This design was run with a modified .lib file in place of the original IHP SG13G2 PDK's. Gate delays, capacitances and power were changed (see the excerpt below), so these are not the results of the original IHP SG13G2. The PDK's .lef, .gds and wire RC files are unchanged.

File: config.mk
export PLATFORM = ihp-sg13g2
export DESIGN_NAME = barrel_shifter_pipe
export DESIGN_NICKNAME = d
export VERILOG_FILES = /design/src/rtl/barrel_shifter_pipe.sv
export SDC_FILE = /design/constraint.sdc
export NUM_CORES = 1
export LEC_CHECK = 0
export ABC_AREA = 1
export ABC_CLOCK_PERIOD_IN_PS = 1600
export BUFFER_PORTS_ARGS = -buffer_cell sg13g2_buf_1
export CORE_MARGIN = 20
export CORE_UTILIZATION = 54
export CTS_CLUSTER_SIZE = 4
export DETAILED_ROUTE_END_ITERATION = 16
export GPL_TIMING_DRIVEN = 1
export HOLD_SLACK_MARGIN = 0.1
export LIB_FILES = /design/modified/sg13g2_stdcell_typ_1p20V_25C.lib
export PLACE_DENSITY = 0.87
export REMOVE_ABC_BUFFERS = 1
export SKIP_CTS_REPAIR_TIMING = 1
export SYNTH_ARGS = -nofsm -noshare
export SYNTH_HDL_FRONTEND = slang
export SYNTH_SLANG_ARGS = --single-unit
File: constraint.sdc
create_clock -name clk -period 1.6 [get_ports clk]
set_input_delay 0.24 -clock clk [delete_from_list [all_inputs] [get_ports clk]]
set_output_delay 0.24 -clock clk [all_outputs]
set_load 0.05 [all_outputs]
File: src/rtl/barrel_shifter_pipe.sv
// Pipelined, parametrised barrel shifter (SLL/SRL/SRA/ROL) with a valid/ready handshake on both sides.
// Define BARREL_SHIFTER_CARRY_EN to add the out_carry port (last bit shifted out).
module barrel_shifter_pipe #(
  parameter int  WIDTH          = 16,
  parameter int  STAGES_PER_REG = 2,
  localparam int CNT_W          = $clog2(WIDTH)
) (
  input  logic             clk,
  input  logic             rst,
  input  logic             in_valid,
  output logic             in_ready,
  input  logic [WIDTH-1:0] in_data,
  input  logic [CNT_W-1:0] in_cnt,
  input  logic [1:0]       in_op,
  output logic             out_valid,
  input  logic             out_ready,
`ifdef BARREL_SHIFTER_CARRY_EN
  output logic             out_carry,
`endif
  output logic [WIDTH-1:0] out_data
);

  localparam int SPR_SAFE  = (STAGES_PER_REG < 1) ? 1 : STAGES_PER_REG;
  localparam int NUM_SLOTS = (CNT_W + SPR_SAFE - 1) / SPR_SAFE;

  if ((WIDTH < 2) || (WIDTH > 64) || ((WIDTH & (WIDTH - 1)) != 0)) begin : g_bad_width
    $error("barrel_shifter_pipe: WIDTH must be a power of two in 2..64");
  end
  if ((STAGES_PER_REG < 1) || (STAGES_PER_REG > CNT_W)) begin : g_bad_spr
    $error("barrel_shifter_pipe: STAGES_PER_REG must be in 1..log2(WIDTH)");
  end

  typedef enum logic [1:0] {
    OP_SLL = 2'b00,
    OP_SRL = 2'b01,
    OP_SRA = 2'b10,
    OP_ROL = 2'b11
  } op_e;

  // One pipeline slot; sign is the operand MSB captured at the input for SRA fill.
  typedef struct packed {
    logic             valid;
    logic [WIDTH-1:0] data;
    logic [CNT_W-1:0] cnt;
    op_e              op;
    logic             sign;
`ifdef BARREL_SHIFTER_CARRY_EN
    logic             carry;
`endif
  } slot_t;

  // Applies log-stage k (shift by 2^k) when the matching count bit is set.
  function automatic slot_t shift_stage(input slot_t s, input int k);
    slot_t            r;
    int               amt;
    logic [CNT_W-1:0] cnt_sh;
`ifdef BARREL_SHIFTER_CARRY_EN
    logic [WIDTH-1:0] out_bits;
`endif
    r      = s;
    amt    = 1 << k;
    cnt_sh = s.cnt >> k;
    if (cnt_sh[0]) begin
      unique case (s.op)
        OP_SLL: r.data = s.data << amt;
        OP_SRL: r.data = s.data >> amt;
        OP_SRA: r.data = (s.data >> amt) | (s.sign ? ~({WIDTH{1'b1}} >> amt) : '0);
        OP_ROL: r.data = (s.data << amt) | (s.data >> (WIDTH - amt));
        default: r.data = s.data;
      endcase
`ifdef BARREL_SHIFTER_CARRY_EN
      // The lowest (left shifts) or highest (right shifts) bit leaving this stage is the newest carry.
      if ((s.op == OP_SLL) || (s.op == OP_ROL)) out_bits = s.data >> (WIDTH - amt);
      else                                      out_bits = s.data >> (amt - 1);
      r.carry = out_bits[0];
`endif
    end
    return r;
  endfunction

  slot_t in_slot;
  slot_t slot_d [NUM_SLOTS];
  slot_t slot_q [NUM_SLOTS];
  logic  advance;

  // NOTE: every variable written in always_comb gets a default first, so no path can infer a latch.
  always_comb begin
    in_slot       = '0;
    in_slot.valid = in_valid;
    in_slot.data  = in_data;
    in_slot.cnt   = in_cnt;
    in_slot.op    = op_e'(in_op);
    in_slot.sign  = in_data[WIDTH-1];
  end

  always_comb begin
    slot_d[0] = in_slot;
    for (int s = 1; s < NUM_SLOTS; s++) begin
      slot_d[s] = slot_q[s-1];
    end
    for (int s = 0; s < NUM_SLOTS; s++) begin
      for (int k = 0; k < CNT_W; k++) begin
        if ((k / SPR_SAFE) == s) slot_d[s] = shift_stage(slot_d[s], k);
      end
    end
  end

  // Single global stall: the whole pipe moves only when the output slot is empty or draining.
  assign advance  = !slot_q[NUM_SLOTS-1].valid || out_ready;
  assign in_ready = advance;

  // NOTE: sequential state uses non-blocking assignments so all slots sample their predecessors' old values.
  // NOTE: data/cnt/op registers are reset as well, because out_data must read 0 straight out of reset.
  always_ff @(posedge clk or posedge rst) begin
    if (rst) begin
      for (int s = 0; s < NUM_SLOTS; s++) slot_q[s] <= '0;
    end else if (advance) begin
      for (int s = 0; s < NUM_SLOTS; s++) slot_q[s] <= slot_d[s];
    end
  end

  assign out_valid = slot_q[NUM_SLOTS-1].valid;
  assign out_data  = slot_q[NUM_SLOTS-1].data;
`ifdef BARREL_SHIFTER_CARRY_EN
  assign out_carry = slot_q[NUM_SLOTS-1].carry;
`endif

endmodule

File: ihp-sg13g2_excerpts/config.mk
# Some lines of ihp-sg13g2/config.mk
# A value set with ?= is a default, which the design's own settings replace.
export DONT_USE_CELLS += \
sg13g2_lgcp_1 \
sg13g2_sighold \
sg13g2_slgcp_1 \
sg13g2_dfrbp_2
export MIN_ROUTING_LAYER    ?= Metal2
export MAX_ROUTING_LAYER    ?= Metal5
File: ihp-sg13g2_excerpts/tech.lef
# Some lines of ihp-sg13g2/lef/sg13g2_tech.lef
LAYER Metal1
  TYPE ROUTING ;
  DIRECTION HORIZONTAL ;
  PITCH 0.42 ;
  WIDTH 0.16 ;
END Metal1
LAYER Metal2
  TYPE ROUTING ;
  DIRECTION VERTICAL ;
  PITCH 0.48 ;
  WIDTH 0.20 ;
END Metal2
LAYER Metal3
  TYPE ROUTING ;
  DIRECTION HORIZONTAL ;
  PITCH 0.42 ;
  WIDTH 0.20 ;
END Metal3
LAYER Metal4
  TYPE ROUTING ;
  DIRECTION VERTICAL ;
  PITCH 0.48 ;
  WIDTH 0.20 ;
END Metal4
LAYER Metal5
  TYPE ROUTING ;
  DIRECTION HORIZONTAL ;
  PITCH 0.42 ;
  WIDTH 0.20 ;
END Metal5
# Some lines of ihp-sg13g2/lef/sg13g2_stdcell.lef
SITE CoreSite
  CLASS CORE ;
  SIZE 0.48 BY 3.78 ;
END CoreSite
File: ihp-sg13g2_excerpts/setRC.tcl
# Some lines of ihp-sg13g2/setRC.tcl
# Resistance in kohm and capacitance in pF, per um of wire. Final timing uses extracted values instead.
set_layer_rc -layer Metal2 -resistance 2.53519E-03 -capacitance 1.69121E-04
set_layer_rc -layer Metal3 -resistance 1.54329E-03 -capacitance 1.82832E-04
set_layer_rc -layer Metal4 -resistance 6.31424E-04 -capacitance 1.66454E-04
set_layer_rc -layer Metal5 -resistance 6.84051E-04 -capacitance 8.57431E-05
set_wire_rc -signal -resistance 2.07259E-03 -capacitance 1.73072E-04
set_wire_rc -clock -resistance 2.48603E-03 -capacitance 1.44812E-04
File: ihp-sg13g2_excerpts/modified/cells.lib
/* modified .lib (not the original values) */
/* Excerpt of the modified library that the flow read. Cells: for some kinds of gate, the type with
   the most total area after synthesis of the first run. Some cells of the worst setup path after
   layout of the first run are included. Some of that path's arcs have their delay table, with only
   the index points near the path's slews and loads. The other tables are samples, cut to their
   first index points. Everything else is left out. */
/* /design/modified/sg13g2_stdcell_typ_1p20V_25C.lib (modified) */
library (sg13g2_stdcell_typ_1p20V_25C) {
  delay_model : table_lookup;
  capacitive_load_unit (1,pf);
  leakage_power_unit : "1pW";
  time_unit : "1ns";
  voltage_unit : "1V";
  nom_voltage : 1.2;
  power_lut_template (POWER_7x7ds1) {
    variable_1 : input_transition_time;
    variable_2 : total_output_net_capacitance;
  }
  lu_table_template (TIMING_DELAY_7x7ds1) {
    variable_1 : input_net_transition;
    variable_2 : total_output_net_capacitance;
  }
  power_lut_template (passive_POWER_7x1ds1) {
    variable_1 : input_transition_time;
  }
  cell (sg13g2_a21oi_1) {
    area : 9.072;
    cell_leakage_power : 165.992;
    pin (Y) {
      direction : "output";
      function : "!((A1*A2)+B1)";
      timing () {
        related_pin : "A1";
        timing_sense : negative_unate;
        timing_type : combinational;
        cell_rise (TIMING_DELAY_7x7ds1) {
          index_1 ("0.0186, 0.0966");
          index_2 ("0.001, 0.0234");
          values ( \
            "0.0684889, 0.260906", \
            "0.106066, 0.308297" \
          );
        }
      }
    }
    pin (A1) {
      direction : "input";
      capacitance : 0.002381;
      rise_capacitance : 0.00235888;
      fall_capacitance : 0.00240312;
    }
    pin (A2) {
      direction : "input";
      capacitance : 0.0024091;
      rise_capacitance : 0.0024457;
      fall_capacitance : 0.0023725;
    }
    pin (B1) {
      direction : "input";
      capacitance : 0.00227385;
      rise_capacitance : 0.00232955;
      fall_capacitance : 0.00221815;
    }
  }
  cell (sg13g2_buf_1) {
    area : 7.2576;
    cell_leakage_power : 105.904;
    pin (X) {
      direction : "output";
      function : "A";
    }
    pin (A) {
      direction : "input";
      capacitance : 0.00165227;
      rise_capacitance : 0.00167369;
      fall_capacitance : 0.00163086;
    }
  }
  cell (sg13g2_buf_2) {
    area : 9.072;
    pin (X) {
      direction : "output";
      function : "A";
      timing () {
        related_pin : "A";
        timing_sense : positive_unate;
        timing_type : combinational;
        cell_rise (TIMING_DELAY_7x7ds1) {
          index_1 ("0.0186, 0.0966, 0.174");
          index_2 ("0.001, 0.0468, 0.078");
          values ( \
            "0.0622358, 0.140084, 0.188663", \
            "0.103794, 0.182843, 0.231368", \
            "0.130684, 0.211376, 0.259976" \
          );
        }
      }
    }
    pin (A) {
      direction : "input";
      capacitance : 0.00191206;
      rise_capacitance : 0.00194399;
      fall_capacitance : 0.00188013;
    }
  }
  cell (sg13g2_dfrbpq_1) {
    area : 48.9888;
    cell_leakage_power : 484.99;
    pin (Q) {
      direction : "output";
      function : "IQ";
    }
    pin (CLK) {
      direction : "input";
      capacitance : 0.00207726;
      rise_capacitance : 0.00222701;
      fall_capacitance : 0.00190255;
      internal_power () {
        rise_power (passive_POWER_7x1ds1) {
          index_1 ("0.0186, 0.0966, 0.174");
          values ( \
            "0.0121515, 0.0117266, 0.0117556" \
          );
        }
      }
    }
    pin (D) {
      direction : "input";
      capacitance : 0.00106471;
      rise_capacitance : 0.00105715;
      fall_capacitance : 0.00107229;
    }
    pin (RESET_B) {
      direction : "input";
      capacitance : 0.00381499;
      rise_capacitance : 0.00382244;
      fall_capacitance : 0.00380879;
    }
    ff (IQ,IQN) {
      clear : "RESET_B'";
      clocked_on : "CLK";
      next_state : "D";
    }
  }
  cell (sg13g2_dfrbpq_2) {
    area : 50.8032;
    pin (Q) {
      direction : "output";
      function : "IQ";
      timing () {
        related_pin : "CLK";
        timing_sense : non_unate;
        timing_type : rising_edge;
        cell_fall (TIMING_DELAY_7x7ds1) {
          index_1 ("0.0186, 0.0966");
          index_2 ("0.001, 0.0468");
          values ( \
            "0.273545, 0.375837", \
            "0.335172, 0.437345" \
          );
        }
      }
    }
    pin (CLK) {
      direction : "input";
      capacitance : 0.00208429;
      rise_capacitance : 0.0022343;
      fall_capacitance : 0.00190928;
    }
    pin (D) {
      direction : "input";
      capacitance : 0.00106746;
      rise_capacitance : 0.00106;
      fall_capacitance : 0.00107493;
    }
    pin (RESET_B) {
      direction : "input";
      capacitance : 0.00384804;
      rise_capacitance : 0.00385581;
      fall_capacitance : 0.00384157;
    }
    ff (IQ,IQN) {
      clear : "RESET_B'";
      clocked_on : "CLK";
      next_state : "D";
    }
  }
  cell (sg13g2_inv_1) {
    area : 5.4432;
    cell_leakage_power : 80.0141;
    pin (Y) {
      direction : "output";
      function : "!(A)";
      timing () {
        related_pin : "A";
        timing_sense : negative_unate;
        timing_type : combinational;
        cell_rise (TIMING_DELAY_7x7ds1) {
          index_1 ("0.0186, 0.0966");
          index_2 ("0.001, 0.0234");
          values ( \
            "0.0339318, 0.14008", \
            "0.0657251, 0.210175" \
          );
        }
      }
    }
    pin (A) {
      direction : "input";
      capacitance : 0.00272408;
      rise_capacitance : 0.00277324;
      fall_capacitance : 0.00267492;
    }
  }
  cell (sg13g2_nand2_1) {
    area : 7.2576;
    cell_leakage_power : 133.243;
    pin (Y) {
      direction : "output";
      function : "!(A*B)";
      timing () {
        related_pin : "A";
        timing_sense : negative_unate;
        timing_type : combinational;
        cell_fall (TIMING_DELAY_7x7ds1) {
          index_1 ("0.0186, 0.0966");
          index_2 ("0.001, 0.0234");
          values ( \
            "0.0346717, 0.142763", \
            "0.0608709, 0.190439" \
          );
        }
      }
      internal_power () {
        related_pin : "B";
        rise_power (POWER_7x7ds1) {
          index_1 ("0.0186, 0.0966, 0.174");
          index_2 ("0.001, 0.0234");
          values ( \
            "0.00235932, 0.00253777", \
            "0.00217481, 0.00237313", \
            "0.00231552, 0.00229854" \
          );
        }
      }
    }
    pin (A) {
      direction : "input";
      capacitance : 0.00213559;
      rise_capacitance : 0.00216645;
      fall_capacitance : 0.00210472;
    }
    pin (B) {
      direction : "input";
      capacitance : 0.00220381;
      rise_capacitance : 0.00229106;
      fall_capacitance : 0.00211655;
    }
  }
  cell (sg13g2_nor2_1) {
    area : 7.2576;
    cell_leakage_power : 87.8989;
    pin (Y) {
      direction : "output";
      function : "!(A+B)";
      timing () {
        related_pin : "B";
        timing_sense : negative_unate;
        timing_type : combinational;
        cell_fall (TIMING_DELAY_7x7ds1) {
          index_1 ("0.0186, 0.0966, 0.174");
          index_2 ("0.001, 0.0234");
          values ( \
            "0.0285203, 0.0958628", \
            "0.0561555, 0.155715", \
            "0.0709067, 0.200404" \
          );
        }
      }
      internal_power () {
        related_pin : "B";
        rise_power (POWER_7x7ds1) {
          index_1 ("0.0186, 0.0966");
          index_2 ("0.001, 0.0234");
          values ( \
            "0.00167468, 0.00198792", \
            "0.00161214, 0.00179802" \
          );
        }
      }
    }
    pin (A) {
      direction : "input";
      capacitance : 0.00209807;
      rise_capacitance : 0.0020784;
      fall_capacitance : 0.00211773;
    }
    pin (B) {
      direction : "input";
      capacitance : 0.00201415;
      rise_capacitance : 0.00206501;
      fall_capacitance : 0.00196328;
    }
  }
  cell (sg13g2_o21ai_1) {
    area : 9.072;
    cell_leakage_power : 181.095;
    pin (Y) {
      direction : "output";
      function : "!((A1+A2)*B1)";
      timing () {
        related_pin : "A1";
        timing_sense : negative_unate;
        timing_type : combinational;
        cell_rise (TIMING_DELAY_7x7ds1) {
          index_1 ("0.0186, 0.0966, 0.174");
          index_2 ("0.001, 0.0234");
          values ( \
            "0.0942465, 0.315314", \
            "0.134441, 0.361005", \
            "0.160576, 0.400109" \
          );
        }
      }
    }
    pin (A1) {
      direction : "input";
      capacitance : 0.00242752;
      rise_capacitance : 0.00249421;
      fall_capacitance : 0.00236082;
    }
    pin (A2) {
      direction : "input";
      capacitance : 0.00240523;
      rise_capacitance : 0.00253983;
      fall_capacitance : 0.00227064;
    }
    pin (B1) {
      direction : "input";
      capacitance : 0.00231093;
      rise_capacitance : 0.00237573;
      fall_capacitance : 0.00224614;
    }
  }
}
# results with the modified .lib
* Word-level counts from Yosys, hierarchy flattened
Cells that the tools add are included.
Operators by class: equality and inequality tests 6, multiplexer cells 12, bitwise logic cells 8, reductions and logical operators 4
Operator list (count):
- one-hot mux 16 bit (4 select lines) | 4
- 2-to-1 mux 16 bit | 8
- OR 12 x 16 -> 16 bit | 1
- OR 14 x 16 -> 16 bit | 1
- OR 15 x 16 -> 16 bit | 1
- OR 16 x 1 -> 16 bit | 1
- OR 16 x 2 -> 16 bit | 1
- OR 16 x 4 -> 16 bit | 1
- OR 16 x 8 -> 16 bit | 1
- OR 8 x 16 -> 16 bit | 1
- equality test 2 bit (second input constant) | 4
- equality test 2 x 1 -> 1 bit (second input constant) | 2
- logical NOT 2 bit | 2
- logical NOT 1 bit | 1
- logical OR 1 bit | 1
Storage, ports and cells: flip-flop bits (word level) 41, input bits 26, output and inout bits 18, logic and storage cells 37

* Logic depth before layout (Yosys ltp)
Gate-level depths: netlist of the first run.
depth in word-level cells 7, depth in mapped cells 13

* Worst setup path after synthesis of the first run
No wires, ideal clock.
path kind flip-flop to flip-flop, from reg, netlist name out_valid, to reg, netlist name out_data[8], setup time 0.203 ns, arrival time 1.332 ns, slack 0.066 ns, stages on the path, launching flop included 7, path through dfrbpq_1 nor2b_1 buf_1 inv_2 buf_1 nand3_1 nand2_1
Between the ends: word-level cells in the longest chain between the ends 2
RTL lines:
- logical NOT 1 bit | line 109 | assign advance = !slot_q[NUM_SLOTS-1].valid || out_ready;
- logical OR 1 bit | line 109
- named net in_ready | line 11 | output logic in_ready,
The timed path passes the listed nets, and every way through them passes these cells. A chain may end at the register's enable or synchronous reset.

* Worst setup path after layout of the first run
from reg, netlist name slot_d[2], to reg, netlist name out_data[4]
Between the ends: word-level cells in the longest chain between the ends 6, elaborated cells between the ends (all ways) 10, those cells by class eq/ne (3); mux (4); bitwise (2); reduce/logical (1)
RTL lines:
- equality test 2 bit, or another cell as far along | line 64 | unique case (s.op)
- one-hot mux 16 bit (4 select lines) | line 64
- 2-to-1 mux 16 bit | line 63 | if (cnt_sh[0]) begin
- OR 16 x 8 -> 16 bit / OR 8 x 16 -> 16 bit (equally long branches) | line 68, 67
- one-hot mux 16 bit (4 select lines) | line 64
- 2-to-1 mux 16 bit (*) | line 63
Mark *: on every way between the ends. The rest lies on a longest branch, timed or not.

* The excerpt's cells in the synthesized netlist of the first run
Instances and area:
- dfrbpq_1 | count 39, area of all instances 1910.6 µm²
- nand2_1 | count 195, area of all instances 1415.2 µm²
- nor2_1 | count 51, area of all instances 370.1 µm²
- buf_1 | count 31, area of all instances 225.0 µm²
- inv_1 | count 36, area of all instances 196.0 µm²
- a21oi_1 | count 11, area of all instances 99.8 µm²
- buf_2 | count 11, area of all instances 99.8 µm²
- o21ai_1 | count 4, area of all instances 36.3 µm²
- types not in the excerpt (13) | count 163, area of all instances 1652.9 µm²
- total | count 541, area of all instances 6005.7 µm²

* Cell delays on the worst setup path of the routed design of the first run
With extracted wires. A load is pins plus wire; the timer also models wire resistance, so a delay can differ from the table's value at that load.
Launch: path kind flip-flop to flip-flop, launch clock arrival 0.2332 ns
Arc by arc:
- dfrbpq_2 | timing arc CLK -> Q, edge in and out rise -> fall, input wire delay 0.0000 ns, input slew 0.0389 ns, fanout 3, load 0.0118 pF, cell delay 0.3136 ns, arrival at the output 0.5468 ns
- inv_1 | timing arc A -> Y, edge in and out fall -> rise, input wire delay 0.0001 ns, input slew 0.0516 ns, fanout 2, load 0.0051 pF, cell delay 0.0696 ns, arrival at the output 0.6165 ns
- nand2b_1 | timing arc B -> Y, edge in and out rise -> fall, input wire delay 0.0000 ns, input slew 0.0580 ns, fanout 2, load 0.0079 pF, cell delay 0.0927 ns, arrival at the output 0.7092 ns
- nand2_2 | timing arc A -> Y, edge in and out fall -> rise, input wire delay 0.0000 ns, input slew 0.0698 ns, fanout 5, load 0.0307 pF, cell delay 0.0981 ns, arrival at the output 0.8074 ns
- buf_2 | timing arc A -> X, edge in and out rise -> rise, input wire delay 0.0008 ns, input slew 0.0934 ns, fanout 3, load 0.0126 pF, cell delay 0.1220 ns, arrival at the output 0.9302 ns
- buf_2 | timing arc A -> X, edge in and out rise -> rise, input wire delay 0.0002 ns, input slew 0.0431 ns, fanout 6, load 0.0203 pF, cell delay 0.1082 ns, arrival at the output 1.0386 ns
- nand2_1 | timing arc A -> Y, edge in and out rise -> fall, input wire delay 0.0000 ns, input slew 0.0574 ns, fanout 1, load 0.0034 pF, cell delay 0.0604 ns, arrival at the output 1.0990 ns
- nand2_1 | timing arc B -> Y, edge in and out fall -> rise, input wire delay 0.0000 ns, input slew 0.0442 ns, fanout 1, load 0.0030 pF, cell delay 0.0473 ns, arrival at the output 1.1463 ns
- nand2_1 | timing arc A -> Y, edge in and out rise -> fall, input wire delay 0.0000 ns, input slew 0.0470 ns, fanout 2, load 0.0068 pF, cell delay 0.0744 ns, arrival at the output 1.2207 ns
- nor2_1 | timing arc B -> Y, edge in and out fall -> rise, input wire delay 0.0001 ns, input slew 0.0614 ns, fanout 1, load 0.0034 pF, cell delay 0.0818 ns, arrival at the output 1.3026 ns
- nor2_1 | timing arc B -> Y, edge in and out rise -> fall, input wire delay 0.0000 ns, input slew 0.0916 ns, fanout 1, load 0.0031 pF, cell delay 0.0633 ns, arrival at the output 1.3659 ns
- a21oi_1 | timing arc A1 -> Y, edge in and out fall -> rise, input wire delay 0.0000 ns, input slew 0.0546 ns, fanout 1, load 0.0045 pF, cell delay 0.1166 ns, arrival at the output 1.4826 ns
End of the path: arrival time 1.4826 ns, required time 1.6086 ns, slack 0.1260 ns

# results with the modified .lib
==> qor.csv, run 1 <==
metric,value,unit
syn_area_per_cell,11.1,um^2
core,10700,um^2
pwr-share-clk,13.8,%
cts_inserted_buffers,9,
diodes,0,
fin_nets,637,
area_growth,7.67,%
end_kind,flip-flop,
clk_pin_slew,0.04,ns
final_hold_viol_count,0,
tightest_slew,0.361,ns
power_switching,0.822,mW
grt_util_all_layers,7.31,%
port_buffers,43,
die-area,21200,um^2
worstRegToRegCells,11,
dieWidth,145,um
crit_path_max_fanout,6,
route.metal4.wl,502,um
wl,11300,um
netlist.area_leader.share,31.8,%
status,completed,
instances_no_fill,610,
r2r_end,out_data[4]$_DFFE_PP0P_,
antenna_found_initial,0,
irDropWorstVdd,4.72,mV
synth_largest_area_cell,dfrbpq_1,
period_minus_slack,1.47,ns
setup_viol,0,
hp-class,in -> reg,
seq_area_frac_synth,31.8,%
drc_errors,0,
grt_start_max_net_pins,9,
required,1.61,ns
p_seq_share,56.2,%
hp-start,in_valid,
comb_power_share,30.0,%
r2r_start,slot_d[2]$_DFFE_PP0P_,
routedWlPerCell,18.6,um
fp.dieH,145,um
powerDensity,490,nW/um^2
cts_tree,done,
nFillCells,641,
synth_cells,541,
row_count,27,
vias,3543,
leakage,336,nW
overflow,0,
synth_cell_types,21,
max_cap_violations,0,
grt_pass1_vias,3444,
drt_iter0_markers,218,
clock-sinks,39,
wl_metal2,5830,um
synthTopCellsByArea,"dfrbpq_1 (32%), nand2_1 (24%), nand3_1 (16%), nor2_1 (6.2%), buf_1 (3.7%)",
clock_path_buffers,2,
cts-root-buf,buf_4,
mappedNetlistArea,6010,um^2
num_tap_cells,0,
initial_core_util,56.0,%
hold-path-endpoint,slot_d[23]$_DFFE_PP0P_,
rrSetupSlack,0.13,ns
fin_skew,0.00764,ns
detail_route.first_pass.iterations,4,
io_pins,44,
period_share,92.1,%
htreeDepth,3,
crit_type,reg -> reg,
drv_fanout,0,
worstHoldPathCells,3,
via_per_inst,5.81,
wl_metal3,4970,um
start_kind,flip-flop,
relSlewSlack,85.6,%
drive_gt1_share,8.85,%
p_total,3.17,mW
hpwl,9380,um
slew_viol_final,0,
ant_nets,0,
intPower,2.35,mW
insertion_delay,0.24,ns
dpl.cell_count,596,
grt_pass1_wl,18700,um
switching_share,25.9,%
gp_congestion,0.518,
synth_seq_cells,39,
cp_data_arrival_time,1.48,ns
clock.fmax,678,MHz
yosysWarningCount,1,
==> critical path, cell delays in order (launching register included) <==
cell	delay, ns
dfrbpq_2	0.31
inv_1	0.07
nand2b_1	0.09
nand2_2	0.10
buf_2	0.12
buf_2	0.11
nand2_1	0.06
nand2_1	0.05
nand2_1	0.07
nor2_1	0.08
nor2_1	0.06
a21oi_1	0.12
==> cells by family (layout without fill, tap and decap cells) <==
group,count (synthesis),in the layout,synth area share [%]
and+or+nand+nor,397,397,53.8
buffers and inverters,90,159,12.1
DFF,39,39,31.8
AOI/OAI and AO/OA,15,15,2.27
==> sequential cells by signal, indices dropped and copies added (netlist names) <==
| signal | flops |
|---|---|
| slot_d | 6 |
| slot_q | 16 |
| out_valid | 1 |
| out_data | 16 |
==> metal layers <==
| metal | track usage [%] | up-vias | part of all wire [%] |
|---|---|---|---|
| Metal2 | 19.1 | 1589 | 52 |
| Metal1 | - | 1846 | - |
| Metal4 | 0 | 2 | 4.4 |
| Metal5 | 0 | - | 0.19 |
| Metal3 | 11.1 | 106 | 44 |
==> power by group through the flow <==
| stage | clock, mW | sequential (mW) | combinational, mW |
|---|---|---|---|
| after CTS | 0.454 | 1.78 | 0.937 |
| after floorplan | 0 | 1.98 | 0.461 |
| final | 0.437 | 1.78 | 0.952 |
| after global routing | 0.486 | 1.80 | 1.05 |
| after detailed placement | 0 | 1.80 | 0.933 |
| after global placement | 0 | 1.79 | 0.913 |
==> how the worst max path moves through the flow <==
stage / slack, ns / from / endpoint / depth (start not counted)
global route: -0.002 / out_valid$_DFFE_PP0P_ / in_ready / 4
CTS: -0.01 / out_valid$_DFFE_PP0P_ / in_ready / 4
finish: 0.13 / slot_d[2]$_DFFE_PP0P_ / out_data[4]$_DFFE_PP0P_ / 11
floorplan: -1.26 / out_valid$_DFFE_PP0P_ / slot_q[31]$_DFFE_PP0P_ / 6
global placement: 0.12 / in_op[0] / slot_q[40]$_DFFE_PP0P_ / 12
detailed placement: 0.08 / in_op[0] / slot_q[41]$_DFFE_PP0P_ / 12
==> area by class of cell <==
cell class	count	area (um^2)	share of cell area, %
sequential	39	1910	29.6
multi-input combinational	412	3370	52.0
timing repair buffer	107	795	12.3
clock buffer	10	140	2.16
inverter	42	254	3.93
==> through the flow <==
step           area, um^2  TNS [ns]  hold WS [ns]  util (%)  setup WS [ns]
2_1_floorplan        5530    -39.91         0.406         -          -1.26
3_3_place_gp         6290         0         0.418      58.6          0.120
3_5_place_dp         6290         0         0.426      58.6         0.0806
4_1_cts              6420   -0.0101         0.223      59.9        -0.0101
5_1_grt              6470  -0.00189         0.230      60.3       -0.00189
6_report             6470         0         0.236      60.3          0.126
==> synth_stat cells <==
| master | n |
|---|---|
| nand2_1 | 195 |
| nand3_1 | 104 |
| nor2_1 | 51 |
| dfrbpq_1 | 39 |
| inv_1 | 36 |
| buf_1 | 31 |
| nor2b_2 | 13 |
| a21oi_1 | 11 |
| buf_2 | 11 |
| nand2_2 | 11 |
| nor2b_1 | 10 |
| nand2b_1 | 8 |
| buf_8 | 4 |
| o21ai_1 | 4 |
| inv_2 | 3 |
| inv_4 | 3 |
| nor2_2 | 3 |
| buf_16 | 1 |
| buf_4 | 1 |
| nand4_1 | 1 |
| nor3_1 | 1 |
==> cells in the final DEF, fill, tap and decap left out <==
cell type / instances
inv_4: 4
nand4_1: 1
nand2_2: 11
dfrbpq_1: 38
a21oi_1: 11
inv_2: 2
buf_2: 11
nor2b_1: 10
nor2_2: 3
buf_4: 9
nand3_1: 104
nor2_1: 51
o21ai_1: 4
buf_1: 97
nor2b_2: 13
nand2b_1: 8
nand2_1: 195
inv_1: 36
nor3_1: 1
dfrbpq_2: 1
Note: power is estimated with default switching activity, not from simulation.
==> run 2: changes to the inputs <==
--- a/config.mk
+++ b/config.mk
@@ -8,7 +8,8 @@
 export ABC_AREA = 1
 export ABC_CLOCK_PERIOD_IN_PS = 1600
 export BUFFER_PORTS_ARGS = -buffer_cell sg13g2_buf_1
-export CORE_MARGIN = 20
+export CAP_MARGIN = 10
+export CORE_MARGIN = 25
 export CORE_UTILIZATION = 54
 export CTS_CLUSTER_SIZE = 4
 export DETAILED_ROUTE_END_ITERATION = 16
# results with the modified .lib
==> run 2 against run 1 <==
Flip-flop and latch count did not move. Largest power group unchanged. Largest cell class unchanged. Non-clock buffer count down 4. Sequential share of layout area grew 0.17 points. Count of clock-buffer cells in the layout stayed put. Clock skew shrank 0.00092 ns. Global-route usage decreased by 0.57 points. Die area grew 14%. First-iteration DRC count fell by 6.9%. Routed wire length increased by 3.7%.
==> qor.csv, run 2 (same netlist as run 1, synthesis figures left out) <==
metric,value,unit,change
fp.dieH,155,um,was 145 um
cp_data_arrival_time,1.46,ns,was 1.48 ns
gp_congestion,0.495,,was 0.518
drv_fanout,0,,unchanged
hold-path-endpoint,slot_d[6]$_DFFE_PP0P_,,was slot_d[23]$_DFFE_PP0P_
wl_metal3,5040,um,was 4970 um
fin_nets,633,,was 637
core,10700,um^2,about the same
clock-sinks,39,,unchanged
wl,11700,um,"was 11,300 um"
worstPathCellList,nand2b_1 -> nand2_2 -> inv_4 -> buf_2 -> nand2_1 -> nand3_1 -> nand2_1 -> nor2_1 -> nor2_1 -> nor2_1,,was inv_1 -> nand2b_1 -> nand2_2 -> buf_2 -> buf_2 -> nand2_1 -> nand2_1 -> nand2_1 -> nor2_1 -> nor2_1 -> a21oi_1
leakage,335,nW,was 336 nW
vias,3458,,"was 3,543"
drc_errors,0,,unchanged
io_pins,44,,unchanged
cp_slowest_cell,dfrbpq_1,,was dfrbpq_2
relSlewSlack,85.8,%,was 85.6%
crit_path_max_fanout,7,,was 6
die-area,24200,um^2,"was 21,200 um^2"
layout_commonest_cell,nand2_1,,unchanged
port_buffers,43,,unchanged
crit_type,reg -> reg,,unchanged
grt_util_all_layers,6.74,%,was 7.31%
hp-start,in_cnt[3],,was in_valid
dp_slack,0.0612,ns,was 0.0806 ns
area_growth,7.07,%,was 7.67%
num_tap_cells,0,,unchanged
diodes,0,,unchanged
wl_metal2,6150,um,was 5830 um
drive_gt1_share,8.09,%,was 8.85%
dpl.cell_count,594,,was 596
hpwl,9660,um,was 9380 um
p_total,3.17,mW,about the same
cts_inserted_buffers,9,,unchanged
setup_viol,0,,unchanged
dieWidth,155,um,was 145 um
antenna_found_initial,0,,unchanged
worstHoldPathCells,3,,unchanged
fin_skew,0.00672,ns,was 0.00764 ns
insertion_delay,0.24,ns,about the same
detail_route.first_pass.iterations,4,,unchanged
grt_start_max_net_pins,9,,unchanged
worst_slack,0.182,ns,was 0.126 ns
dr.max_layer_used,Metal4,,was Metal5
period_share,88.6,%,was 92.1%
route.metal4.wl,559,um,was 502 um
worstRegToRegCells,10,,was 11
initial_core_util,56.2,%,was 56.0%
drt_iter0_markers,203,,was 218
powerDensity,493,nW/um^2,was 490 nW/um^2
r2r_end,out_data[3]$_DFFE_PP0P_,,was out_data[4]$_DFFE_PP0P_
cts_tree,done,,unchanged
tightest_slew,0.355,ns,was 0.361 ns
grt_pass1_wl,19300,um,"was 18,700 um"
max_stage_delay,0.33,ns,was 0.31 ns
rrSetupSlack,0.18,ns,was 0.13 ns
ant_nets,0,,unchanged
routedWlPerCell,19.4,um,was 18.6 um
row_count,27,,unchanged
final_core_util,60.2,%,was 60.3%
required,1.64,ns,was 1.61 ns
cts-root-buf,buf_4,,unchanged
period_minus_slack,1.42,ns,was 1.47 ns
worst_hold_slack,0.229,ns,was 0.236 ns
max_cap_violations,0,,unchanged
htreeDepth,3,,unchanged
hp-class,in -> reg,,unchanged
slew_viol_final,0,,unchanged
clk_pin_slew,0.04,ns,about the same
clock_path_buffers,2,,unchanged
start_kind,flip-flop,,unchanged
end_kind,flip-flop,,unchanged
status,completed,,unchanged
final_hold_viol_count,0,,unchanged
r2r_start,slot_d[1]$_DFFE_PP0P_,,was slot_d[2]$_DFFE_PP0P_
crit_top_cell,nor2_1,,was nand2_1
clock.fmax,705,MHz,was 678 MHz
final_cell_mix,"nand2_1 (195), nand3_1 (104), buf_1 (99), nor2_1 (51), dfrbpq_1 (38)",,"was nand2_1 (195), nand3_1 (104), buf_1 (97), nor2_1 (51), dfrbpq_1 (38)"
instances_no_fill,606,,was 610
via_per_inst,5.71,,was 5.81
grt_pass1_vias,3428,,"was 3,444"
irDropWorstVdd,6.40,mV,was 4.72 mV
overflow,0,,unchanged
[run 2: cell types whose count changed in the layout (fill, tap and decap cells not counted)]
cell / before / now
nor2b_1: 10 / 9
buf_1: 97 / 99
buf_2: 11 / 5
nor2b_2: 13 / 14
[run 2: critical path: cells and delay by family, from the launching register on]
kind,cells,cell delay (ns)
buffers and inverters,2,0.22
AND/OR/NAND/NOR,8,0.67
flip-flops,1,0.33
[run 2: metal layers]
metal	up-vias	track usage [%]
Metal2	1522	17.8
Metal1	1840	-
Metal4	0	0
Metal5	-	0
Metal3	96	10.1
[run 2: metrics by stage]
step	TNS [ns]	cell area, um^2
2_1_floorplan	-39.91	5530
3_3_place_gp	0	6260
3_5_place_dp	0	6260
4_1_cts	0	6400
5_1_grt	-0.00163	6430
6_report	0	6430
[run 2: how the worst max path moves through the flow]
stage / depth (start not counted) / from / endpoint / slack [ns]
floorplan: 6 / out_valid$_DFFE_PP0P_ / slot_q[31]$_DFFE_PP0P_ / -1.26
global placement: 11 / in_op[0] / slot_q[36]$_DFFE_PP0P_ / 0.1
detailed placement: 13 / in_op[0] / slot_q[31]$_DFFE_PP0P_ / 0.06
CTS: 4 / out_valid$_DFFE_PP0P_ / in_ready / 0.04
global route: 11 / slot_d[2]$_DFFE_PP0P_ / out_data[1]$_DFFE_PP0P_ / -0.002
finish: 10 / slot_d[1]$_DFFE_PP0P_ / out_data[3]$_DFFE_PP0P_ / 0.18
[run 2: final cells by class]
type                    instances  area (um^2)
multi-input cells             412         3370
flip-flops and latches         39         1910
fillers                       640         4250
inverters                      42          254
clock buffers                  10          140
repair buffers                103          755
[run 2: power breakdown]
| group | internal (mW) | switching, mW | total, mW |
|---|---|---|---|
| combinational | 0.356 | 0.591 | 0.947 |
| clock | 0.269 | 0.173 | 0.443 |
| sequential | 1.72 | 0.0647 | 1.78 |
